<file path="src/rtl/alu_dr_stage_sync_pkg.sv">
// rtl/alu_dr_stage_sync_pkg.sv - dual-rail pair codes, ALU op codes, FSM states and pair helpers
package alu_dr_stage_sync_pkg;

  localparam logic [1:0] DR_NULL    = 2'b00;
  localparam logic [1:0] DR_ONE     = 2'b10;
  localparam logic [1:0] DR_ZERO    = 2'b01;
  localparam logic [1:0] DR_ILLEGAL = 2'b11;

  typedef enum logic [1:0] {
    OP_ADD = 2'd0,
    OP_SUB = 2'd1,
    OP_AND = 2'd2,
    OP_OR  = 2'd3
  } alu_op_e;

  typedef enum logic {
    IN_DATA,
    IN_RTZ
  } in_state_e;

  typedef enum logic [1:0] {
    OUT_IDLE,
    OUT_DATA,
    OUT_RTZ
  } out_state_e;

  function automatic logic [1:0] dr_encode(input logic b);
    return b ? DR_ONE : DR_ZERO;
  endfunction

  function automatic logic dr_decode(input logic [1:0] p);
    return p == DR_ONE;
  endfunction

  function automatic logic dr_is_valid(input logic [1:0] p);
    return p[1] ^ p[0];
  endfunction

  function automatic logic dr_is_null(input logic [1:0] p);
    return p == DR_NULL;
  endfunction

  function automatic logic dr_is_illegal(input logic [1:0] p);
    return p == DR_ILLEGAL;
  endfunction

endpackage

</file>
<file path="src/rtl/dr_result_fifo.sv">
// rtl/dr_result_fifo.sv - result FIFO between the input and output handshakes
module dr_result_fifo #(
  parameter int W     = 11,
  parameter int DEPTH = 2
) (
  input  logic         clk,
  input  logic         rst_n,
  input  logic         push,
  input  logic [W-1:0] push_data,
  input  logic         pop,
  output logic [W-1:0] head,
  output logic         full,
  output logic         empty
);

  localparam int AW = (DEPTH > 1) ? $clog2(DEPTH) : 1;
  localparam int CW = AW + 1;

  logic [W-1:0]  mem_q [DEPTH];
  logic [AW-1:0] wr_ptr_q, wr_ptr_d;
  logic [AW-1:0] rd_ptr_q, rd_ptr_d;
  logic [CW-1:0] cnt_q, cnt_d;
  logic          do_push, do_pop;

  assign full  = (cnt_q == CW'(DEPTH));
  assign empty = (cnt_q == '0);
  assign head  = mem_q[rd_ptr_q];

  // A push into a full FIFO is accepted only when a pop retires the head in the same cycle.
  always_comb begin
    do_pop   = pop && !empty;
    do_push  = push && (!full || do_pop);
    wr_ptr_d = wr_ptr_q + AW'(do_push);
    rd_ptr_d = rd_ptr_q + AW'(do_pop);
    cnt_d    = cnt_q + CW'(do_push) - CW'(do_pop);
  end

  always_ff @(posedge clk or negedge rst_n) begin
    if (!rst_n) begin
      wr_ptr_q <= '0;
      rd_ptr_q <= '0;
      cnt_q    <= '0;
    end else begin
      wr_ptr_q <= wr_ptr_d;
      rd_ptr_q <= rd_ptr_d;
      cnt_q    <= cnt_d;
    end
  end

  always_ff @(posedge clk) begin
    if (do_push) mem_q[wr_ptr_q] <= push_data;
  end

endmodule

</file>
<file path="src/rtl/alu_dr_stage_sync.sv">
// rtl/alu_dr_stage_sync.sv - clocked dual-rail ALU stage with four-phase handshakes on both sides
module alu_dr_stage_sync
  import alu_dr_stage_sync_pkg::*;
#(
  parameter int WIDTH = 8,
  parameter int DEPTH = 2
) (
  input  logic               clk,
  input  logic               rst_n,
  input  logic [2*WIDTH-1:0] a_dr,
  input  logic [2*WIDTH-1:0] b_dr,
  input  logic [3:0]         op_dr,
  output logic               ack_in,
  output logic [2*WIDTH-1:0] res_dr,
  output logic [1:0]         cout_dr,
  output logic [1:0]         neg_dr,
  output logic [1:0]         zero_dr,
  input  logic               ack_out,
  output logic               err
);

  localparam int IW    = 4*WIDTH + 4;
  localparam int NPAIR = IW / 2;
  localparam int FW    = WIDTH + 3;

  logic [IW-1:0] in_s1_q, in_s2_q, in_s3_q;
  logic          ack_s1_q, ack_s2_q;
  logic          cmp_q, cmp_d, null_q, null_d;
  logic          err_q, err_d;
  in_state_e     in_state_q, in_state_d;
  out_state_e    out_state_q, out_state_d;

  logic             all_valid, all_null, any_illegal;
  logic [WIDTH-1:0] a_v, b_v, res_v;
  logic [1:0]       op_v;
  logic [WIDTH:0]   sum_w, diff_w;
  logic             cout_v;
  logic [FW-1:0]    push_word, head;
  logic             push, pop, fifo_full, fifo_empty;

  always_ff @(posedge clk or negedge rst_n) begin
    if (!rst_n) begin
      in_s1_q     <= '0;
      in_s2_q     <= '0;
      in_s3_q     <= '0;
      ack_s1_q    <= 1'b0;
      ack_s2_q    <= 1'b0;
      cmp_q       <= 1'b0;
      null_q      <= 1'b0;
      err_q       <= 1'b0;
      in_state_q  <= IN_DATA;
      out_state_q <= OUT_IDLE;
    end else begin
      in_s1_q     <= {op_dr, b_dr, a_dr};
      in_s2_q     <= in_s1_q;
      in_s3_q     <= in_s2_q;
      ack_s1_q    <= ack_out;
      ack_s2_q    <= ack_s1_q;
      cmp_q       <= cmp_d;
      null_q      <= null_d;
      err_q       <= err_d;
      in_state_q  <= in_state_d;
      out_state_q <= out_state_d;
    end
  end

  always_comb begin
    all_valid   = 1'b1;
    all_null    = 1'b1;
    any_illegal = 1'b0;
    for (int i = 0; i < NPAIR; i++) begin
      all_valid   = all_valid & dr_is_valid(in_s2_q[2*i +: 2]);
      all_null    = all_null & dr_is_null(in_s2_q[2*i +: 2]);
      any_illegal = any_illegal | dr_is_illegal(in_s2_q[2*i +: 2]);
    end
    // A token or spacer only counts once the synced word has held still for a cycle.
    cmp_d  = all_valid && (in_s2_q == in_s3_q);
    null_d = all_null && (in_s2_q == in_s3_q);
    err_d  = err_q | any_illegal;
  end

  always_comb begin
    a_v = '0;
    b_v = '0;
    for (int i = 0; i < WIDTH; i++) begin
      a_v[i] = dr_decode(in_s2_q[2*i +: 2]);
      b_v[i] = dr_decode(in_s2_q[2*WIDTH + 2*i +: 2]);
    end
    op_v = {dr_decode(in_s2_q[4*WIDTH+2 +: 2]), dr_decode(in_s2_q[4*WIDTH +: 2])};
  end

  always_comb begin
    sum_w  = {1'b0, a_v} + {1'b0, b_v};
    diff_w = {1'b0, a_v} + {1'b0, ~b_v} + {{WIDTH{1'b0}}, 1'b1};
    res_v  = '0;
    cout_v = 1'b0;
    case (alu_op_e'(op_v))
      OP_ADD: {cout_v, res_v} = sum_w;
      OP_SUB: {cout_v, res_v} = diff_w;
      OP_AND: res_v = a_v & b_v;
      OP_OR:  res_v = a_v | b_v;
      default: res_v = '0;
    endcase
    push_word = {cout_v, res_v[WIDTH-1], (res_v == '0), res_v};
  end

  always_comb begin
    in_state_d = in_state_q;
    push       = 1'b0;
    case (in_state_q)
      IN_DATA: begin
        if (cmp_q && cmp_d && (!fifo_full || pop)) begin
          push       = 1'b1;
          in_state_d = IN_RTZ;
        end
      end
      IN_RTZ: begin
        if (null_q && null_d) in_state_d = IN_DATA;
      end
      default: in_state_d = IN_DATA;
    endcase
  end

  always_comb begin
    out_state_d = out_state_q;
    pop         = 1'b0;
    case (out_state_q)
      OUT_IDLE: begin
        if (!fifo_empty) out_state_d = OUT_DATA;
      end
      OUT_DATA: begin
        if (ack_s2_q) begin
          pop         = 1'b1;
          out_state_d = OUT_RTZ;
        end
      end
      OUT_RTZ: begin
        if (!ack_s2_q) out_state_d = fifo_empty ? OUT_IDLE : OUT_DATA;
      end
      default: out_state_d = OUT_IDLE;
    endcase
  end

  // The head entry is only stable while in OUT_DATA, so every other state shows the spacer.
  always_comb begin
    res_dr  = '0;
    cout_dr = DR_NULL;
    neg_dr  = DR_NULL;
    zero_dr = DR_NULL;
    if (out_state_q == OUT_DATA) begin
      for (int i = 0; i < WIDTH; i++) res_dr[2*i +: 2] = dr_encode(head[i]);
      cout_dr = dr_encode(head[WIDTH+2]);
      neg_dr  = dr_encode(head[WIDTH+1]);
      zero_dr = dr_encode(head[WIDTH]);
    end
  end

  assign ack_in = (in_state_q == IN_RTZ);
  assign err    = err_q;

  dr_result_fifo #(
    .W     (FW),
    .DEPTH (DEPTH)
  ) u_fifo (
    .clk       (clk),
    .rst_n     (rst_n),
    .push      (push),
    .push_data (push_word),
    .pop       (pop),
    .head      (head),
    .full      (fifo_full),
    .empty     (fifo_empty)
  );

endmodule
</file>
<file path="config.mk">
export PLATFORM = ihp-sg13g2
export DESIGN_NAME = alu_dr_stage_sync
export DESIGN_NICKNAME = d
export VERILOG_FILES = /design/src/rtl/alu_dr_stage_sync_pkg.sv /design/src/rtl/dr_result_fifo.sv /design/src/rtl/alu_dr_stage_sync.sv
export SDC_FILE = /design/constraint.sdc
export NUM_CORES = 1
export LEC_CHECK = 0
export BUFFER_PORTS_ARGS = -buffer_cell sg13g2_buf_2
export CORE_UTILIZATION = 53
export CTS_CLUSTER_SIZE = 4
export DETAILED_ROUTE_END_ITERATION = 8
export PLACE_DENSITY_LB_ADDON = 0.25
export SLEW_MARGIN = 10
export SYNTH_ARGS = -nofsm -noshare
export SYNTH_HDL_FRONTEND = slang
export SYNTH_SLANG_ARGS = --single-unit
</file>
<file path="constraint.sdc">
create_clock -name clk -period 1.7 [get_ports clk]
set_clock_uncertainty 0.2 [all_clocks]
set_input_delay 0.17 -clock clk [delete_from_list [all_inputs] [get_ports clk]]
set_output_delay 0.17 -clock clk [all_outputs]
set_load 0.1 [all_outputs]
</file>
==> results of run 1 <==
[worst max-delay path by stage]
stage | end | slack (ns) | cells past startpoint
5_1_grt | u_fifo.mem_q[1][4] | -0.32 | 9
2_1_floorplan | res_dr[14] | -0.03 | 4
3_3_place_gp | u_fifo.mem_q[1][8] | -0.23 | 9
4_1_cts | u_fifo.mem_q[1][4] | -0.14 | 9
6_report | u_fifo.mem_q[1][8] | -0.20 | 9
3_5_place_dp | u_fifo.mem_q[0][1] | -0.22 | 8
[registers in the layout (all words and copies together), names as in the netlist]
signal and count:
null_q 1, in_s2_q 36, ack_s2_q 1, u_fifo.mem_q 20, err 1, u_fifo.wr_ptr_q 1, out_state_q 2, in_s1_q 36
ack_in 1, ack_s1_q 1, u_fifo.cnt_q 2, cmp_q 1, u_fifo.rd_ptr_q 1, in_s3_q 36
[cell type report]
cell class,instances,area (µm²)
clock inverter,12,65.32
timing repair buffer,292,3094
fill,765,5059
sequential,140,6886
inverter,3,16.33
clock buffer,49,1504
multi-input combinational,404,4398
tie,20,145.2
[power by group through the flow]
stage | clock network (mW) | registers, mW | logic (mW)
6_report | 4.06 | 4.56 | 0.602
5_1_grt | 4.27 | 4.57 | 0.655
4_1_cts | 4.03 | 4.55 | 0.574
3_5_place_dp | 0 | 4.57 | 0.463
3_3_place_gp | 0 | 4.57 | 0.450
2_1_floorplan | 0 | 4.56 | 0.274
[layout by cell type, fill, tap and decap left out, drive strengths merged, types with 17 or more instances in the layout]
cell type,instances
buf,273
nor2,60
dlygate4sd3,68
nand2,42
dfrbpq,140
a21oi,17
tiehi,20
xnor2,35
nor2b,22
mux2,29
o21ai,39
nand2b,20
[worst max-delay path, stage by stage, from the launching register on]
cell and delay (ns):
dfrbpq_2 0.21, buf_2 0.10, a22oi_1 0.09, and4_1 0.19
nand4_1 0.15, or4_1 0.23, or4_1 0.29, a21oi_2 0.08
nand4_1 0.12, o21ai_1 0.11
[routing by layer]
layer,GRT usage,vias to the layer above,wire [µm]
Metal1,-,2783,-
Metal2,0.2847,2667,13920
Metal3,0.1329,269,9292
Metal4,0.01085,7,1775
Metal5,0,-,43
[what timing repair did]
action                     CTS  global route
hold endpoints to repair    70             0
resized for setup           35            20
pin swaps                   25             8
setup endpoints to repair   34            39
gates cloned                 0             0
setup buffers               13             5
hold buffers                68             0
[stage by stage]
stage	instance area [µm²]	power, mW	hold slack, ns	TNS [ns]	util
final	16110	9.218	-0.003089	-3.441	0.7610
after global routing	16110	9.487	0.003603	-6.065	0.7610
after CTS	15960	9.154	0.0003154	-2.180	0.7542
after detailed placement	13050	5.034	-0.01578	-4.404	0.6167
after global placement	13050	5.018	-0.01592	-4.356	0.6167
after floorplan	11750	4.836	-0.01642	-0.06216	-
[cell families after synthesis]
| kind of cell | count (synthesis) |
|---|---|
| flip-flops | 140 |
| other | 1 |
| multiplexers | 29 |
| buffers and inverters | 35 |
| XOR/XNOR | 44 |
| AND/OR/NAND/NOR | 241 |
| AO/OA/AOI/OAI | 90 |
==> results.yml, run 1 <==
detailed_routing:
  first_pass_iters: 5
  wl_per_cell_um: 27.21
  ant_nets: 0
  routed_wl_um: 25030
  routed_via_density: 6.224
  drtIter0Drc: 351
  vias: 5726
  drcViolationCount: 0
place:
  pre_cts_slack_ns: -0.2205
  port_buffers: 62
  place_hpwl_um: 15790
  gp_congestion: 0.4939
  dp.cells: 775
timing:
  fmax_mhz: 525.9
  fin_crit_sh: 1.119
  drv_fanout: 1
  worst_pin_slew_ns: 0.2573
  fin_ws_ns: -0.2016
  rsz0062_at_grt: "true"
  slew_headroom: 0.8974
  timing.hold.ws_ns: -0.003089
  min_period_ns: 1.902
  hold_violations: 2
  finalSetupViolations: 25
  slew_viol_final: 0
power_and_ir_drop:
  ir_worst_vdd_uv: 13260
  combPwrFrac: 0.065
  leakagePower_nw: 479.7
  p_seq_frac: 0.495
  switchingPower_mw: 1.600
  p_clk_frac: 0.440
  power_density_nw_per_um2: 572.3
  p_int_mw: 7.617
  p_sw_frac: 0.1736
logic_synthesis:
  yosys.area.top_type: "dfrbpq_1"
  synth_area_um2: 11610
  synthCells: 580
  yosysWarnings: 1
  synth_xor_area_frac: 0.05502
  synth_commonest_cells: "dfrbpq_1, nor2_1, nand2_1"
  syn-mean-instance-area_um2: 20.01
  synth_flop_cell: "dfrbpq_1"
  synth.area.mux_share: 0.04564
  ys_types: 38
  yosysMostFrequentCell: "dfrbpq_1"
  synth.top_cell.area_share: 0.5908
  synth_comb_area_leader: "simple AND/OR/NAND/NOR gates"
  synth-compound-area-share: 0.07982
  ys_seq_elements: 140
  synth_simple_gate_area_share: 0.1896
  ys_top_cells_by_area: "dfrbpq_1, xnor2_1, mux2_1"
  ys_seq_area_frac: 0.5908
worst_hold_path:
  hold_start: "in_s1_q[2]"
  min_path_cells: 0
  worst_hold_path.endpoint: "in_s2_q[2]"
  hold_class: "reg -> reg"
global_routing:
  grt_max_degree: 17
  antenna_found_initial: 0
  track_usage: 0.1024
  grt_first_pass_wirelength_um: 39180
  grt_overflow: 0
  grt_pass1_vias: 5677
outcome:
  status: "finished with violations"
  violations: "negative hold slack, max-fanout violations, negative setup slack"
worst_setup_path:
  worst_ep_arrival_time_ns: 1.93
  worst_ep_required_time_ns: 1.73
  end_kind: "flop"
  critical_path_class: "reg -> reg"
  reg2reg_from: "in_s2_q[2]"
  critical_path.startpoint: "in_s2_q[2]"
  start_kind: "flop"
  worstPathMaxFanout: 3
  reg2reg_setup_slack_ns: -0.20
  rr_endpoint: "u_fifo.mem_q[1][8]"
  r2r_cells: 9
floorplanning:
  num_io_pins: 63
  num_tap_cells: 0
  die_h_um: 183.0
  die_width_um: 183.0
  rows: 38
  die_area_um2: 33490
  initial_utilization: 0.5484
  fp.coreArea_um2: 21170
final_layout:
  drive_above_1_share: 0.2065
  n_antenna_cell: 0
  synthToLayoutAreaGrowth_pct: 38.76
  fin_nets: 949
  stdcell_count: 920
cts:
  clk_pin_slew_worst_paths_ns: 0.02
  cts.sinks: 140
  clk_latency_ns: 0.38
  numCtsBuffers: 49
  root_buffer: "buf_8"
  htreeDepth: 5
  cts_buffer_depth: 3
  cts_tree: "built"
job:
  cap_violations: 0
Power figures use the tool's default switching activity.
==> run 2, diff against run 1 <==
--- a/config.mk
+++ b/config.mk
@@ -6,8 +6,7 @@
 export NUM_CORES = 1
 export LEC_CHECK = 0
 export BUFFER_PORTS_ARGS = -buffer_cell sg13g2_buf_2
-export CORE_UTILIZATION = 53
-export CTS_CLUSTER_SIZE = 4
+export CORE_UTILIZATION = 60
 export DETAILED_ROUTE_END_ITERATION = 8
 export PLACE_DENSITY_LB_ADDON = 0.25
 export SLEW_MARGIN = 10
==> constraint.sdc (replaced) <==
create_clock -name clk -period 2.3 [get_ports clk]
set_clock_uncertainty 0.2 [all_clocks]
set_input_delay 0.23 -clock clk [delete_from_list [all_inputs] [get_ports clk]]
set_output_delay 0.23 -clock clk [all_outputs]
set_load 0.1 [all_outputs]
==> run 2 against run 1 <==
Sequential power fell by 26%. Final cell count down 14%. Die area decreased by 9.5%. Worst setup slack improved by 0.38 ns. Routed wire length fell by 13%. The run ends with negative hold slack, max-fanout violations unresolved. Cell area fell by 8.4%. First-iteration DRC count rose by 43%. Core utilization increased by 2.1 points. Worst hold slack got worse by 0.00071 ns. Largest cell class unchanged. Clock power is 27% lower.
==> results.yml, run 2 (synthesis results as in run 1) <==
place:
  gp_congestion: 0.5236
  pre_cts_slack_ns: 0.2095
  placed_area_um2: 12180
  place_hpwl_um: 15190
  port_buffers: 62
timing:
  finalSetupViolations: 0
  slew_viol_final: 0
  fin_crit_sh: 0.9233
  drv_fanout: 1
  fmax_mhz: 470.9
  slew_headroom: 0.8364
  min_period_ns: 2.124
  worst_pin_slew_ns: 0.4101
  fin_ws_ns: 0.1765
  hold_violations: 3
  rsz0062_at_grt: "false"
  finalSetupTns_ns: 0
  timing.hold.ws_ns: -0.003796
cts:
  cts_buffer_depth: 3
  cts.sinks: 140
  htreeDepth: 5
  root_buffer: "buf_8"
  clk_latency_ns: 0.37
  clk_pin_slew_worst_paths_ns: 0.03
  cts_tree: "built"
  numCtsBuffers: 49
  cts_resized: 0
detailed_routing:
  ant_nets: 0
  wl_metal2_um: 12310
  metal3WireLength_um: 8353
  vias: 5029
  routed_wl_um: 21860
  route.metal4.wl_um: 1194
  drcViolationCount: 0
  wl_per_cell_um: 27.57
  routed_via_density: 6.342
  drtIter0Drc: 502
  first_pass_iters: 4
final_layout:
  fin_nets: 822
  layout_common_cells: "dfrbpq_1, buf_2, dlygate4sd3_1, nor2_1, nand2_1"
  layout_commonest_cell: "dfrbpq_1"
  top_regs: "in_s1_q x36, in_s2_q x36, in_s3_q x36"
  drive_above_1_share: 0.1602
  synthToLayoutAreaGrowth_pct: 27.17
  utilization: 0.7820
  design_area_um2: 14760
  n_antenna_cell: 0
  num-fill-cells: 689
job:
  cap_violations: 0
worst_hold_path:
  hold_class: "reg -> reg"
floorplanning:
  num_tap_cells: 0
  rows: 36
  initial_utilization: 0.6150
  fp.coreArea_um2: 18880
  die_width_um: 174.1
  die_h_um: 174.1
  die_area_um2: 30310
  num_io_pins: 63
power_and_ir_drop:
  ir_worst_vdd_uv: 4121
  power_density_nw_per_um2: 453.2
  power_mw: 6.690
  leakagePower_nw: 396.8
global_routing:
  grt_overflow: 0
  grt_first_pass_wirelength_um: 34930
  grt_max_degree: 17
  antenna_found_initial: 0
  grt_pass1_vias: 5063
  track_usage: 0.1004
worst_setup_path:
  path_cells: "xnor2_1, nand4_1, nor4_1, nand4_1, nor4_2, and2_1, mux2_1"
  worstPathMaxFanout: 7
  end_kind: "flop"
  worst_ep_arrival_time_ns: 2.17
  crit_slowest_cell: "nor4_1"
  start_kind: "flop"
  critPathBufInv: 0
  slowest_delay_ns: 0.27
  critical_path_class: "reg -> reg"
  crit_top_cell: "nand4_1"
  path_delay_family: "simple AND/OR/NAND/NOR gates"
  worst_ep_required_time_ns: 2.35
outcome:
  violations: "negative hold slack, max-fanout violations"
  status: "finished with violations"
run 2: cell types whose count changed in the layout (fill, tap and decap cells not counted), sizes merged:
cell	delta
buf	-121
dlygate4sd3	-6
run 2: final timing paths:
path | endpoint | slack (ns) | startpoint | cells after the start
max in group asynchronous | in_s2_q[33] | 1.37 | rst_n | 4
min | in_s2_q[13] | -0.004 | in_s1_q[13] | 0
min in group asynchronous | in_s2_q[1] | 0.03 | rst_n | 2
max | u_fifo.mem_q[0][9] | 0.18 | in_s2_q[7] | 7
max reg2reg | u_fifo.mem_q[0][9] | 0.18 | in_s2_q[7] | 7
min reg2reg | in_s2_q[13] | -0.004 | in_s1_q[13] | 0
run 2: layout make-up:
cell class / instances / area (µm²) / area share
tie: 20 / 145.2 / 0.009833
multi-input combinational: 404 / 4296 / 0.2911
timing repair buffer: 165 / 1876 / 0.1271
clock buffer: 49 / 1504 / 0.1019
clock inverter: 12 / 65.32 / 0.004425
inverter: 3 / 16.33 / 0.001106
sequential: 140 / 6858 / 0.4646
run 2: per-stage QoR:
stage | hold WS [ns] | std cells
2_1_floorplan | -0.01642 | 599
3_3_place_gp | -0.01591 | 670
3_5_place_dp | -0.01578 | 670
4_1_cts | 0.0006656 | 791
5_1_grt | 0.002561 | 793
6_report | -0.003796 | 793
run 2: what timing repair did:
action | 4_1_cts | 5_1_grt
hold buffers | 60 | 2
hold endpoints to repair | 60 | 2
setup buffers | 0 | 0
run 2: worst reg2reg max path, stage by stage (launching register included):
cell      delay [ns]
dfrbpq_1        0.26
xnor2_1         0.13
nand4_1         0.16
nor4_1          0.27
nand4_1         0.26
nor4_2          0.26
and2_1          0.25
mux2_1          0.21
run 2: power by group:
group	internal [mW]	switching [mW]	total [mW]
clock	2.08	0.887	2.96
sequential	3.32	0.0472	3.37
combinational	0.173	0.184	0.357
run 2: metal layers:
layer / GRT usage / vias to the layer above / part of all wire
Metal3: 0.1350 / 193 / 0.38
Metal5: 0 / - / 0.000091
Metal2: 0.2813 / 2312 / 0.56
Metal4: 0.003880 / 2 / 0.055
Metal1: - / 2522 / -
==> run 3, diff against run 2 <==
--- a/config.mk
+++ b/config.mk
@@ -8,7 +8,7 @@
 export BUFFER_PORTS_ARGS = -buffer_cell sg13g2_buf_2
 export CORE_UTILIZATION = 60
 export DETAILED_ROUTE_END_ITERATION = 8
-export PLACE_DENSITY_LB_ADDON = 0.25
+export PLACE_DENSITY = 0.88
 export SLEW_MARGIN = 10
 export SYNTH_ARGS = -nofsm -noshare
 export SYNTH_HDL_FRONTEND = slang
==> run 3 against run 2 <==
The flow still finishes with violations (negative hold slack, max-fanout violations). Fmax shrank 6.5%. Via count grew 11%. Routed wire length grew 25%. Final cell count is the same. Largest power group unchanged.
==> results.yml, run 3 (synthesis results as in run 1) <==
detailed_routing:
  ant_nets: 0
  vias: 5599
  drtIter0Drc: 605
  routed_wl_um: 27420
  first_pass_iters: 5
  drcViolationCount: 0
  wl_per_cell_um: 34.58
  routed_via_density: 7.061
worst_setup_path:
  critical_path_class: "reg -> reg"
  worst_ep_arrival_time_ns: 2.30
  rr_endpoint: "u_fifo.mem_q[0][8]"
  worstPathMaxFanout: 8
  end_kind: "flop"
  worst_ep_required_time_ns: 2.33
  r2r_cells: 9
  reg2reg_from: "in_s2_q[33]"
  start_kind: "flop"
  reg2reg_setup_slack_ns: 0.03
timing:
  worst_pin_slew_ns: 0.4283
  fin_crit_sh: 0.9878
  drv_fanout: 1
  fmax_mhz: 440.1
  slew_headroom: 0.8292
  min_period_ns: 2.272
  fin_ws_ns: 0.02795
  slew_viol_final: 0
  hold_violations: 2
  finalSetupViolations: 0
  timing.hold.ws_ns: -0.002300
floorplanning:
  die_area_um2: 30310
  initial_utilization: 0.6150
  fp.coreArea_um2: 18880
  rows: 36
  die_h_um: 174.1
  die_width_um: 174.1
  num_io_pins: 63
  num_tap_cells: 0
final_layout:
  layout_commonest_cell: "dfrbpq_1"
  synthToLayoutAreaGrowth_pct: 27.04
  num-fill-cells: 633
  top_regs: "in_s1_q x36, in_s2_q x36, in_s3_q x36"
  fin_nets: 822
  drive_above_1_share: 0.1589
  n_antenna_cell: 0
  layout_common_cells: "dfrbpq_1, buf_2, nor2_1, dlygate4sd3_1, buf_1"
cts:
  clk_pin_slew_worst_paths_ns: 0.03
  root_buffer: "buf_8"
  htreeDepth: 5
  cts_buffer_depth: 3
  numCtsBuffers: 49
  cts_resized: 0
  cts_tree: "built"
  cts.sinks: 140
  clk_latency_ns: 0.37
place:
  port_buffers: 62
  pre_cts_slack_ns: 0.1747
  place_hpwl_um: 14990
  gp_congestion: 0.5279
worst_hold_path:
  hold_class: "reg -> reg"
  hold_start: "in_s1_q[27]"
  min_path_cells: 0
  worst_hold_path.endpoint: "in_s2_q[27]"
global_routing:
  grt_overflow: 0
  grt_pass1_vias: 5469
  antenna_found_initial: 0
  grt_max_degree: 17
  track_usage: 0.1158
  grt_first_pass_wirelength_um: 39610
outcome:
  violations: "negative hold slack, max-fanout violations"
  status: "finished with violations"
power_and_ir_drop:
  ir_worst_vdd_uv: 14120
  power_density_nw_per_um2: 461.7
  leakagePower_nw: 407.4
job:
  cap_violations: 0
## run 3: cell count changes in the layout (fill, tap and decap cells not counted)
cell and delta:
buf_1 +3, buf_4 +1, buf_2 -2, dlygate4sd3_1 -2
## run 3: critical path, cell delays in order, from the launching register on
cell      delay [ns]
dfrbpq_1        0.20
buf_1           0.17
nor2b_1         0.41
nand2_1         0.34
o21ai_1         0.16
a221oi_1        0.16
nor2_1          0.09
nand2_1         0.07
or4_1           0.23
o21ai_1         0.10
## run 3: power by group
group / total, mW / switching (mW) / internal, mW
logic: 0.379 / 0.208 / 0.171
registers: 3.38 / 0.0596 / 3.32
clock network: 3.05 / 0.972 / 2.08
total: 6.81 / 1.24 / 5.57
## run 3: how the worst max path moves through the flow
stage | from | endpoint | slack (ns) | cells after the start
final | in_s2_q[33] | u_fifo.mem_q[0][8] | 0.03 | 9
after global routing | in_s2_q[2] | u_fifo.mem_q[0][8] | -0.02 | 10
after CTS | in_s2_q[33] | u_fifo.mem_q[0][8] | 0.12 | 9
after detailed placement | in_s2_q[33] | u_fifo.mem_q[0][8] | 0.17 | 9
after global placement | in_s2_q[2] | u_fifo.mem_q[0][5] | 0.24 | 7
after floorplan | u_fifo.rd_ptr_q | res_dr[14] | 0.17 | 4
## run 3: repair_timing
action,in CTS,in global routing
hold endpoints to repair,59,1
setup buffers,0,1
hold buffers,59,1
setup endpoints to repair,0,8
## run 3: area by class of cell
class	instances	area (µm²)	area share
sequential	140	6858	0.4651
multi-input combinational	404	4296	0.2913
timing repair buffer	165	1862	0.1262
clock buffer	49	1504	0.1020
tie	20	145.2	0.009843
clock inverter	12	65.32	0.004429
inverter	3	16.33	0.001107
## run 3: per-stage QoR
stage	power (mW)	instance area, µm²	std cells	TNS, ns	util
floorplan	3.574	11750	599	0	-
global placement	3.653	12180	671	0	0.6454
detailed placement	3.672	12180	671	0	0.6454
CTS	6.715	14720	791	0	0.7796
global route	6.956	14750	793	-0.1283	0.7812
finish	6.809	14750	793	0	0.7812
## run 3: per-layer routing
layer | up-vias | GRT usage | routed length, µm
Metal5 | - | 0 | 81
Metal4 | 14 | 0.01776 | 3119
Metal2 | 2626 | 0.3186 | 14000
Metal1 | 2524 | - | -
Metal3 | 435 | 0.1499 | 10220
